===== config.mk =====
export PLATFORM = asap7
export DESIGN_NAME = riscv_axi_rd_arb
export DESIGN_NICKNAME = d
export VERILOG_FILES = /design/src/rtl/riscv_axi_rd_arb_pkg.sv /design/src/rtl/riscv_order_fifo.sv /design/src/rtl/riscv_axi_rd_arb.sv
export SDC_FILE = /design/constraint.sdc
export NUM_CORES = 1
export LEC_CHECK = 0
export BUFFER_PORTS_ARGS = -buffer_cell BUFx2_ASAP7_75t_R
export CORE_ASPECT_RATIO = 1.75
export CORE_MARGIN = 2.5
export CORE_UTILIZATION = 37
export CORNER = TC
export CTS_BUF_LIST = BUFx8_ASAP7_75t_R BUFx16f_ASAP7_75t_R
export CTS_CLUSTER_SIZE = 30
export DETAILED_ROUTE_END_ITERATION = 8
export GPL_ROUTABILITY_DRIVEN = 1
export PLACE_DENSITY = 0.68
export SETUP_SLACK_MARGIN = 10.0
export SYNTH_ARGS = -nofsm -noshare
export SYNTH_HDL_FRONTEND = slang
export SYNTH_HIERARCHICAL = 1
export SYNTH_MINIMUM_KEEP_SIZE = 0
export SYNTH_SLANG_ARGS = --single-unit

===== constraint.sdc =====
# times in ps, capacitances in fF
create_clock -name ACLK -period 350 [get_ports ACLK]
set_input_delay 70 -clock ACLK [delete_from_list [all_inputs] [get_ports ACLK]]
set_output_delay 70 -clock ACLK [all_outputs]
set_load 1 [all_outputs]

===== src/rtl/riscv_axi_rd_arb_pkg.sv =====
// Shared types for the 2:1 AXI4 read arbiter: requester ids, FSM states and
// the AR/R channel structs used on both the upstream and downstream ports.
package riscv_axi_rd_arb_pkg;

  localparam logic RD_REQ_EXU = 1'b0;
  localparam logic RD_REQ_IFU = 1'b1;

  typedef enum logic {RD_ARB_IDLE, RD_ARB_ISSUE} rd_arb_state_t;

  typedef struct packed {
    logic [3:0]  arid;
    logic [31:0] araddr;
    logic [7:0]  arlen;
    logic [2:0]  arsize;
    logic [1:0]  arburst;
    logic        arvalid;
  } ar_m_t;

  typedef struct packed {
    logic arready;
  } ar_s_t;

  typedef struct packed {
    logic rready;
  } r_m_t;

  typedef struct packed {
    logic [3:0]  rid;
    logic [31:0] rdata;
    logic [1:0]  rresp;
    logic        rlast;
    logic        rvalid;
  } r_s_t;

endpackage


===== src/rtl/riscv_order_fifo.sv =====
// 1-bit-wide FIFO recording which requester owns each outstanding burst,
// in the order the ARs were granted.
module riscv_order_fifo #(
  parameter int unsigned Depth = 4
) (
  input  logic clk_i,
  input  logic rst_ni,
  input  logic push_i,
  input  logic data_i,
  input  logic pop_i,
  output logic head_o,
  output logic full_o,
  output logic empty_o
);

  localparam int unsigned AddrW = $clog2(Depth);
  localparam int unsigned PtrW  = AddrW + 1;

  // Extra MSB on each pointer distinguishes full from empty.
  logic [PtrW-1:0]  wptr_q, wptr_d, rptr_q, rptr_d;
  logic [Depth-1:0] mem_q, mem_d;

  assign empty_o = (wptr_q == rptr_q);
  assign full_o  = (wptr_q[AddrW] != rptr_q[AddrW]) &&
                   (wptr_q[AddrW-1:0] == rptr_q[AddrW-1:0]);
  assign head_o  = mem_q[rptr_q[AddrW-1:0]];

  always_comb begin
    wptr_d = wptr_q;
    rptr_d = rptr_q;
    mem_d  = mem_q;
    if (push_i && !full_o) begin
      mem_d[wptr_q[AddrW-1:0]] = data_i;
      wptr_d = wptr_q + PtrW'(1);
    end
    if (pop_i && !empty_o) begin
      rptr_d = rptr_q + PtrW'(1);
    end
  end

  always_ff @(posedge clk_i or negedge rst_ni) begin
    if (!rst_ni) begin
      wptr_q <= '0;
      rptr_q <= '0;
      mem_q  <= '0;
    end else begin
      wptr_q <= wptr_d;
      rptr_q <= rptr_d;
      mem_q  <= mem_d;
    end
  end

endmodule


===== src/rtl/riscv_axi_rd_arb.sv =====
// Round-robin 2:1 AXI4 read arbiter: EXU (0) and IFU (1) share one AR/R master
// port; R beats are steered back by the in-order grant-history FIFO.
module riscv_axi_rd_arb
  import riscv_axi_rd_arb_pkg::*;
#(
  parameter int unsigned MAX_OUTSTANDING = 4,
  parameter bit          RR_INIT         = 1'b0
) (
  input  logic  ACLK,
  input  logic  ARESETn,
  input  ar_m_t UP_AR_M [1:0],
  output ar_s_t UP_AR_S [1:0],
  input  r_m_t  UP_R_M  [1:0],
  output r_s_t  UP_R_S  [1:0],
  output ar_m_t DN_AR_M,
  input  ar_s_t DN_AR_S,
  input  r_s_t  DN_R_S,
  output r_m_t  DN_R_M,
  output logic  busy,
  output logic  err_unexp_r
);

  localparam int unsigned CntW = $clog2(MAX_OUTSTANDING) + 1;
  localparam logic [CntW-1:0] MaxCnt = CntW'(MAX_OUTSTANDING);

  rd_arb_state_t   state_q, state_d;
  ar_m_t           ar_q, ar_d;
  logic [CntW-1:0] count_q, count_d;
  logic            rr_q, rr_d;
  logic            err_q, err_d;

  logic grant, winner, pop;
  logic fifo_head, fifo_full, fifo_empty;

  // Grant decision uses only registered state, so a same-cycle pop cannot open a slot.
  always_comb begin
    state_d = state_q;
    ar_d    = ar_q;
    rr_d    = rr_q;
    winner  = RD_REQ_EXU;
    grant   = 1'b0;
    unique case (state_q)
      RD_ARB_IDLE: begin
        if (UP_AR_M[0].arvalid && UP_AR_M[1].arvalid) begin
          winner = rr_q;
        end else if (UP_AR_M[1].arvalid) begin
          winner = RD_REQ_IFU;
        end
        grant = ARESETn && (UP_AR_M[0].arvalid || UP_AR_M[1].arvalid) &&
                (count_q < MaxCnt) && !fifo_full;
        if (grant) begin
          ar_d    = UP_AR_M[winner];
          rr_d    = ~winner;
          state_d = RD_ARB_ISSUE;
        end
      end
      RD_ARB_ISSUE: begin
        if (DN_AR_S.arready) begin
          state_d = RD_ARB_IDLE;
        end
      end
    endcase
  end

  always_comb begin
    DN_AR_M         = ar_q;
    DN_AR_M.arvalid = (state_q == RD_ARB_ISSUE);
    for (int i = 0; i < 2; i++) begin
      UP_AR_S[i].arready = grant && (int'(winner) == i);
      UP_R_S[i]          = '0;
      if (!fifo_empty && (int'(fifo_head) == i)) begin
        UP_R_S[i] = DN_R_S;
      end
    end
    DN_R_M.rready = !fifo_empty && UP_R_M[fifo_head].rready;
  end

  assign pop     = !fifo_empty && DN_R_S.rvalid && DN_R_M.rready && DN_R_S.rlast;
  assign count_d = count_q + CntW'(grant) - CntW'(pop);
  assign err_d   = err_q | (DN_R_S.rvalid && fifo_empty);

  assign busy        = (state_q == RD_ARB_ISSUE) || (count_q != '0);
  assign err_unexp_r = err_q;

  riscv_order_fifo #(
    .Depth (MAX_OUTSTANDING)
  ) u_order_fifo (
    .clk_i   (ACLK),
    .rst_ni  (ARESETn),
    .push_i  (grant),
    .data_i  (winner),
    .pop_i   (pop),
    .head_o  (fifo_head),
    .full_o  (fifo_full),
    .empty_o (fifo_empty)
  );

  always_ff @(posedge ACLK or negedge ARESETn) begin
    if (!ARESETn) begin
      state_q <= RD_ARB_IDLE;
      ar_q    <= '0;
      count_q <= '0;
      rr_q    <= RR_INIT;
      err_q   <= 1'b0;
    end else begin
      state_q <= state_d;
      ar_q    <= ar_d;
      count_q <= count_d;
      rr_q    <= rr_d;
      err_q   <= err_d;
    end
  end

endmodule


==> results of run 1 <==
-- cell families (layout without fill, tap and decap cells) --
logic type / count (synthesis) / after routing
buffers and inverters: 154 / 470
adders and majority gates: 1 / 1
and+or+nand+nor: 163 / 163
xor gates and xnor gates: 12 / 12
DFF: 65 / 65
AOI/OAI and AO/OA: 117 / 117
other: 2 / 65
-- timing repair --
item | 4_1_cts | 5_1_grt
endpoints found under the setup margin | 86 | 143
cloned | 8 | 5
resized for setup | 51 | 38
pin swaps | 13 | 38
hold buffers | 0 | 0
setup buffers | 12 | 5
-- metal layers --
| layer | GRT usage (%) | vias to the layer above | share of wire [%] |
|---|---|---|---|
| M7 | 0 | - | 0 |
| M5 | 4.33 | 0 | 7.7 |
| M2 | 13.6 | 2973 | 33 |
| M6 | 0 | 0 | 0 |
| M4 | 8.16 | 86 | 19 |
| M3 | 12.9 | 403 | 41 |
| M1 | - | 2299 | - |
-- state kept, by name, indices dropped and copies added, names as in the netlist --
register	flops
DN_AR_M	49
u_order_fifo/mem_q	4
count_q	3
u_order_fifo/rptr_q	3
u_order_fifo/wptr_q	3
err_unexp_r	1
rr_q	1
state_q	1
-- through the flow --
| stage | TNS (ps) | power (uW) | cell area, um^2 | utilization (%) | instances |
|---|---|---|---|---|---|
| floorplan | -193 | 1260 | 66.6 | - | 577 |
| global placement | 0 | 1690 | 90.1 | 53.6 | 973 |
| detailed placement | 0 | 1700 | 90.1 | 53.6 | 973 |
| CTS | -2625 | 2040 | 95.6 | 56.9 | 1009 |
| global route | -3384 | 2190 | 98.2 | 58.4 | 1019 |
| finish | -2451 | 2090 | 98.2 | 58.4 | 1019 |
-- power breakdown --
group          switching (uW)  internal [uW]
registers                89.6            394
clock network            89.7           95.1
logic                     631            796
-- critical path: stages (launching register included) --
cell	delay, ps
DFFASRHQNx1	65
BUFx6f	27
XNOR2x1	22
BUFx3	22
AND3x4	32
NOR2x2	23
BUFx10	30
AND2x2	21
BUFx2	19
-- path summary, 6_finish.rpt --
kind | startpoint | end | cells after the start
worst min register to register | DN_AR_M[42] | DN_AR_M[42] | 1
worst min-delay path | DN_AR_S | state_q | 2
worst max-delay path | u_order_fifo/rptr_q[1] | UP_R_S[28] | 8
worst max register to register | u_order_fifo/rptr_q[1] | u_order_fifo/wptr_q[2] | 13
max in group asynchronous | ARESETn | DN_AR_M[32] | 2
min in group asynchronous | ARESETn | u_order_fifo/rptr_q[1] | 2
-- layout make-up --
class | count | area [um^2] | share of cell area, %
multi-input combinational | 293 | 30.6 | 31.2
timing repair buffer | 338 | 28.9 | 29.4
sequential | 65 | 24.6 | 25.1
inverter | 116 | 5.23 | 5.33
tap | 126 | 3.67 | 3.74
tie | 65 | 2.84 | 2.90
clock buffer | 9 | 1.57 | 1.60
clock inverter | 7 | 0.744 | 0.757
-- placed cells by master (no fill, tap or decap), types with 4 or more instances in the layout --
| cell type | n |
|---|---|
| INVx2 | 4 |
| OAI21x1 | 4 |
| OA21x2 | 7 |
| AND2x2 | 41 |
| DFFASRHQNx1 | 65 |
| BUFx2 | 252 |
| OR3x1 | 4 |
| AND4x1 | 4 |
| TIEHIx1 | 65 |
| OA211x2 | 52 |
| BUFx8 | 9 |
| AOI21x1 | 51 |
| BUFx12f | 9 |
| NOR2x1 | 5 |
| BUFx3 | 53 |
| BUFx6f | 18 |
| XNOR2x2 | 6 |
| NAND2x1 | 57 |
| INVx4 | 4 |
| XNOR2x1 | 4 |
| INVx1 | 112 |
| BUFx4f | 4 |
| AND3x1 | 44 |
==> flow_metrics.env, run 1 <==
export IMPL_syn_avg_cell_area_um2=0.124
export IMPL_yosysSeqAreaShare_pct=38.6
export IMPL_coreArea_um2=168
export IMPL_yosys_cell_count_top_type="INVx1"
export IMPL_io_pins=280
export IMPL_wl_m2_um=741
export IMPL_grt_pass1_vias=5516
export IMPL_min_period_ps=387
export IMPL_critPathLaunchType="flip-flop"
export IMPL_overflow=0
export IMPL_start_util_pct=37.9
export IMPL_area_growth_pct=54.0
export IMPL_synth_cells=514
export IMPL_cts_buffers=9
export IMPL_wirelength_um=2270
export IMPL_cts_path_max_buffers=2
export IMPL_tritoncts="built"
export IMPL_ir_drop_uv=9770
export IMPL_required_ps=280
export IMPL_htree_levels=3
export IMPL_grt_pass1_wl_um=3240
export IMPL_timing_hold_ws_ps=25.1
export IMPL_netlist_area_um2=63.8
export IMPL_synth_simple_gate_area_share_pct=23.0
export IMPL_die_area_um2=334
export IMPL_maxSlewViolCount=0
export IMPL_synth_compound_area_share_pct=21.2
export IMPL_clk_latency_ps=54
export IMPL_worstMarginPinSlew_ps=224
export IMPL_drc=0
export IMPL_max_freq_mhz=2580
export IMPL_rsz0062_at_grt="true"
export IMPL_clock_root_buffer="BUFx8"
export IMPL_leakage_uw=0.0825
export IMPL_fin_ws_ps=-37.2
export IMPL_crit_type="reg -> out"
export IMPL_reg2reg_slack_ps=-8
export IMPL_synth_top_area_share_pct=38.6
export IMPL_max_slew_margin_rel_pct=29.9
export IMPL_port_buffers=279
export IMPL_worstPathArrival_ps=317
export IMPL_first_iter_violations=124
export IMPL_dp_hpwl_um=1840
export IMPL_yosysTopAreaCell="DFFASRHQNx1"
export IMPL_synthFlopType="DFFASRHQNx1"
export IMPL_routed_wl_m3_um=921
export IMPL_ys_top_cells_by_count="INVx1, DFFASRHQNx1, NAND2x1, OA211x2, AOI21x1"
export IMPL_fin_skew_ps=3.34
export IMPL_hold_class="in -> reg"
export IMPL_grt_max_degree=66
export IMPL_synth_fa_ha_area_share_pct=0.320
export IMPL_vias_per_cell=5.65
export IMPL_path_clk_slew_ps=16
export IMPL_yosysWarnings=33
export IMPL_final_antenna_net_count=0
export IMPL_grt_util_all_layers_pct=7.77
export IMPL_num_vias=5761
export IMPL_die_h_um=22.4
export IMPL_setup_viol=101
export IMPL_netlist_top_cells_area="DFFASRHQNx1, OA211x2, AOI21x1"
export IMPL_synth_cell_types=30
export IMPL_gp_congestion=0.544
export IMPL_wl_m4_um=427
export IMPL_synth_xor_area_share_pct=3.13
export IMPL_hold_violations=0
export IMPL_n_fill_cell=913
export IMPL_worstPathMaxFanout=6
export IMPL_post_route_period_util_pct=111
export IMPL_status="complete, but fails checks"
export IMPL_drive_gt1_share_pct=52.9
export IMPL_violations="negative setup slack"
export IMPL_synth_comb_area_leader="simple AND/OR/NAND/NOR gates"
export IMPL_rows=63
export IMPL_post_place_ws_ps=0.736
export IMPL_synth_async_sr_flop_share_pct=100
export IMPL_ys_ff_latch=65
export IMPL_nets=1034
export IMPL_crit_path_end_kind="primary output"
export IMPL_wl_per_cell_um=2.22
export IMPL_max_cap_viol_count=0
export IMPL_diodes=0
export IMPL_clock_sinks=65
export IMPL_fp_dieW_um=14.9
export IMPL_powerDensity_nw_per_um2=21300
export IMPL_first_pass_iters=4
Note: power is estimated with default switching activity, not from simulation.
==> run 2: changes to the inputs <==
==> constraint.sdc (replaced) <==
# times in ps, capacitances in fF
create_clock -name ACLK -period 350 [get_ports ACLK]
set_input_delay 87.5 -clock ACLK [delete_from_list [all_inputs] [get_ports ACLK]]
set_output_delay 87.5 -clock ACLK [all_outputs]
set_load 1 [all_outputs]
==> flow_metrics.env, run 2 (same netlist as run 1, synthesis figures left out) <==
export IMPL_area_growth_pct=51.7
export IMPL_rsz0062_at_grt="true"
export IMPL_wl_per_cell_um=2.19
export IMPL_dp_cells=973
export IMPL_fp_dieW_um=14.9
export IMPL_cpLargestDelayFamily="buffers and inverters"
export IMPL_wl_m4_um=448
export IMPL_htree_levels=3
export IMPL_maxSlewViolCount=0
export IMPL_clk_latency_ps=54
export IMPL_timing_hold_ws_ps=42.7
export IMPL_largest_register_ffs=49
export IMPL_crit_type="reg -> out"
export IMPL_first_iter_violations=106
export IMPL_hold_violations=0
export IMPL_clock_root_buffer="BUFx8"
export IMPL_required_ps=263
export IMPL_cpMaxStageDelayCell="DFFASRHQNx1"
export IMPL_crit_buf_inv=4
export IMPL_port_buffers=279
export IMPL_diodes=0
export IMPL_path_clk_slew_ps=16
export IMPL_nets=1025
export IMPL_grt_max_degree=66
export IMPL_max_freq_mhz=2530
export IMPL_crit_path_end_kind="primary output"
export IMPL_grt_util_all_layers_pct=7.59
export IMPL_final_common_cell="BUFx2"
export IMPL_powerDensity_nw_per_um2=20700
export IMPL_grt_pass1_wl_um=3190
export IMPL_path_cells="BUFx6f -> XNOR2x1 -> AND3x2 -> INVx2 -> AND4x1 -> OAI21x1 -> BUFx3 -> NOR2x1 -> BUFx3"
export IMPL_post_route_period_util_pct=113
export IMPL_routed_wl_m3_um=885
export IMPL_path_common_cell="BUFx3"
export IMPL_wirelength_um=2220
export IMPL_drive_gt1_share_pct=52.6
export IMPL_drc=0
export IMPL_fin_ws_ps=-45.5
export IMPL_violations="negative setup slack"
export IMPL_wl_m2_um=704
export IMPL_worstMarginPinSlew_ps=210
export IMPL_cts_buffers=9
export IMPL_cpPeakStageDelay_ps=65
export IMPL_max_cap_viol_count=0
export IMPL_max_slew_margin_rel_pct=34.5
export IMPL_die_h_um=22.4
export IMPL_min_period_ps=395
export IMPL_status="complete, but fails checks"
export IMPL_hold_class="in -> reg"
export IMPL_gp_congestion=0.550
export IMPL_first_pass_iters=4
export IMPL_fin_setup_tns_ps=-3366
export IMPL_dp_hpwl_um=1830
export IMPL_clock_sinks=65
export IMPL_grt_pass1_vias=5466
export IMPL_leakage_uw=0.0806
export IMPL_rows=63
export IMPL_finalNonFillerCells=1010
export IMPL_ir_drop_uv=13300
export IMPL_tritoncts="built"
export IMPL_critPathLaunchType="flip-flop"
export IMPL_num_vias=5745
export IMPL_n_fill_cell=920
export IMPL_vias_per_cell=5.69
export IMPL_hold_buffers=0
export IMPL_die_area_um2=334
export IMPL_final_cell_mix="BUFx2, INVx1, DFFASRHQNx1, TIEHIx1, NAND2x1"
export IMPL_overflow=0
export IMPL_worstPathArrival_ps=308
export IMPL_final_antenna_net_count=0
export IMPL_io_pins=280
export IMPL_cts_path_max_buffers=2
export IMPL_setup_viol=91
export IMPL_coreArea_um2=168
export IMPL_worstPathMaxFanout=5
export IMPL_start_util_pct=37.9
export IMPL_fin_skew_ps=2.99
export IMPL_post_place_ws_ps=1.22
[run 2: final cells by class]
class                           instances  area, um^2  share of cell area (%)
Tap cell                              126        3.67                    3.80
Tie cell                               65        2.84                    2.94
Sequential cell                        65        24.6                    25.5
Clock inverter                          7       0.554                   0.573
Clock buffer                            9        1.57                    1.63
Multi-Input combinational cell        293        30.6                    31.6
Timing Repair Buffer                  329        27.6                    28.6
Inverter                              116        5.21                    5.38
[run 2: where the power goes]
part	switching, uW	internal, uW	leakage, uW
registers	92.3	394	0.0122
logic	602	727	0.0656
clock network	91.4	95.7	0.00276
total	786	1220	0.0806
[run 2: repair_timing]
action / 4_1_cts / 5_1_grt
setup buffers: 6 / 6
hold endpoints to repair: 0 / 0
cloned: 2 / 7
gates resized for setup: 15 / 44
pin swaps: 10 / 40
endpoints found under the setup margin: 90 / 141
[run 2: worst paths after layout]
check | from | endpoint | slack, ps | cells after the start
setup / recovery | u_order_fifo/rptr_q[1] | UP_AR_S[0] | -45 | 9
hold / removal | DN_AR_S | state_q | 43 | 2
setup reg to reg | u_order_fifo/rptr_q[1] | count_q[1] | -12 | 12
hold reg to reg | DN_AR_M[47] | DN_AR_M[47] | 57 | 1
max in group asynchronous | ARESETn | DN_AR_M[43] | 212 | 2
min in group asynchronous | ARESETn | u_order_fifo/wptr_q[1] | 83 | 2
[run 2: through the flow]
step	area (um^2)	utilization, %	power [uW]
3_3_place_gp	90.1	53.6	1700
5_1_grt	96.7	57.5	2100
6_report	96.7	57.5	2000
4_1_cts	93.5	55.6	1940
3_5_place_dp	90.1	53.6	1700
2_1_floorplan	66.6	-	1260
[run 2: layer usage]
layer	vias up	track usage [%]	share of wire, %
M1	2283	-	-
M2	2990	13.2	32
M3	383	12.3	40
M4	87	8.24	20
M5	2	4.41	7.8
M6	0	0	0.14
M7	-	0	0
==> run 3: changes to the inputs <==
--- a/config.mk
+++ b/config.mk
@@ -7,3 +7,2 @@
 export LEC_CHECK = 0
-export BUFFER_PORTS_ARGS = -buffer_cell BUFx2_ASAP7_75t_R
 export CORE_ASPECT_RATIO = 1.75
@@ -15,4 +14,5 @@
 export DETAILED_ROUTE_END_ITERATION = 8
+export DONT_BUFFER_PORTS = 1
 export GPL_ROUTABILITY_DRIVEN = 1
-export PLACE_DENSITY = 0.68
+export PLACE_DENSITY = 0.52
 export SETUP_SLACK_MARGIN = 10.0
--- a/constraint.sdc
+++ b/constraint.sdc
@@ -4,2 +4,2 @@
 set_output_delay 87.5 -clock ACLK [all_outputs]
-set_load 1 [all_outputs]
+set_load 10 [all_outputs]
==> flow_metrics.env, run 3 (same netlist as run 1, synthesis figures left out) <==
export IMPL_timing_hold_ws_ps=9.56
export IMPL_cts_buffers=9
export IMPL_max_freq_mhz=2510
export IMPL_hold_buffers=0
export IMPL_maxSlewViolCount=0
export IMPL_drive_gt1_share_pct=36.6
export IMPL_fp_dieW_um=14.9
export IMPL_r2r_start="u_order_fifo/rptr_q[1]"
export IMPL_min_period_ps=399
export IMPL_reg2reg_slack_ps=-29
export IMPL_largest_register_ffs=49
export IMPL_clock_root_buffer="BUFx8"
export IMPL_worstMarginPinSlew_ps=108
export IMPL_nets=740
export IMPL_post_route_period_util_pct=114
export IMPL_io_pins=280
export IMPL_worstPathMaxFanout=30
export IMPL_overflow=0
export IMPL_drc=0
export IMPL_worstPathArrival_ps=311
export IMPL_n_fill_cell=869
export IMPL_wl_per_cell_um=2.81
export IMPL_critPathLaunchType="flip-flop"
export IMPL_status="complete, but fails checks"
export IMPL_grt_pass1_wl_um=2880
export IMPL_port_buffers=0
export IMPL_rows=63
export IMPL_cts_path_max_buffers=2
export IMPL_seq_area_um2=24.6
export IMPL_final_antenna_net_count=0
export IMPL_final_common_cell="INVx1"
export IMPL_die_h_um=22.4
export IMPL_start_util_pct=37.9
export IMPL_tritoncts="built"
export IMPL_required_ps=263
export IMPL_first_pass_iters=3
export IMPL_grt_max_degree=67
export IMPL_crit_path_end_kind="primary output"
export IMPL_multiInputGateArea_um2=37.6
export IMPL_final_cell_mix="INVx1, DFFASRHQNx1, TIEHIx1, NAND2x1, OA211x2"
export IMPL_max_slew_margin_rel_pct=66.3
export IMPL_coreArea_um2=168
export IMPL_crit_type="reg -> out"
export IMPL_path_clk_slew_ps=14
export IMPL_clock_sinks=65
export IMPL_htree_levels=3
export IMPL_grt_pass1_vias=4511
export IMPL_first_iter_violations=140
export IMPL_area_growth_pct=28.9
export IMPL_vias_per_cell=6.36
export IMPL_fin_skew_ps=2.96
export IMPL_max_cap_viol_count=0
export IMPL_worstReg2RegEnd="count_q[1]"
export IMPL_violations="negative setup slack"
export IMPL_fin_ws_ps=-48.5
export IMPL_rsz0062_at_grt="true"
export IMPL_clk_latency_ps=53
export IMPL_dp_hpwl_um=1730
export IMPL_wirelength_um=2040
export IMPL_hold_violations=0
export IMPL_num_vias=4603
export IMPL_fin_setup_tns_ps=-3684
export IMPL_die_area_um2=334
export IMPL_rr_worst_depth=13
export IMPL_hold_class="in -> async"
export IMPL_setup_viol=106
export IMPL_gp_congestion=0.560
export IMPL_grt_util_all_layers_pct=7.05
export IMPL_post_place_ws_ps=-12.5
export IMPL_diodes=0
## run 3: worst max-delay path, stage by stage (launching register included)
cell         delay (ps)
DFFASRHQNx1          58
BUFx6f               24
NAND2x1               9
OA211x2              35
AO21x2               35
NOR2x2               18
BUFx24               30
AND2x4               35
## run 3: worst max path at each step
stage,startpoint,to
3_3_place_gp,u_order_fifo/rptr_q[0],count_q[1]
4_1_cts,u_order_fifo/rptr_q[1],UP_R_S[22]
2_1_floorplan,u_order_fifo/wptr_q[1],u_order_fifo/mem_q[3]
6_report,u_order_fifo/rptr_q[1],UP_R_S[16]
5_1_grt,u_order_fifo/rptr_q[1],UP_R_S[12]
3_5_place_dp,u_order_fifo/rptr_q[0],count_q[1]
## run 3: timing repair
item	CTS	global route
setup endpoints to repair	137	144
resized for setup	11	9
setup buffers	8	5
pin swaps	37	60
gates cloned	0	1
## run 3: stage by stage
| stage | cells | utilization (%) | area, um^2 |
|---|---|---|---|
| 2_1_floorplan | 577 | - | 74.0 |
| 3_3_place_gp | 695 | 46.2 | 77.7 |
| 3_5_place_dp | 695 | 46.2 | 77.7 |
| 4_1_cts | 718 | 48.3 | 81.2 |
| 5_1_grt | 724 | 48.9 | 82.2 |
| 6_report | 724 | 48.9 | 82.2 |
## run 3: layout make-up
class | instances | area share [%]
tie | 65 | 3.46
sequential | 65 | 30.0
clock inverter | 2 | 0.160
clock buffer | 13 | 2.77
tap | 126 | 4.47
inverter | 116 | 6.34
timing repair buffer | 44 | 6.99
multi-input combinational | 293 | 45.8
## run 3: routing by layer
metal,global-route usage (%),wire length (um),vias up
M1,-,-,1711
M2,12.0,663,2444
M3,11.8,799,359
M4,7.61,408,89
M5,4.02,163,0
M6,0,0,0
M7,0,0,-
Power of run 3 is not shown: default switching activity piles up to over one toggle a cycle in this logic, so the estimate is an artifact.
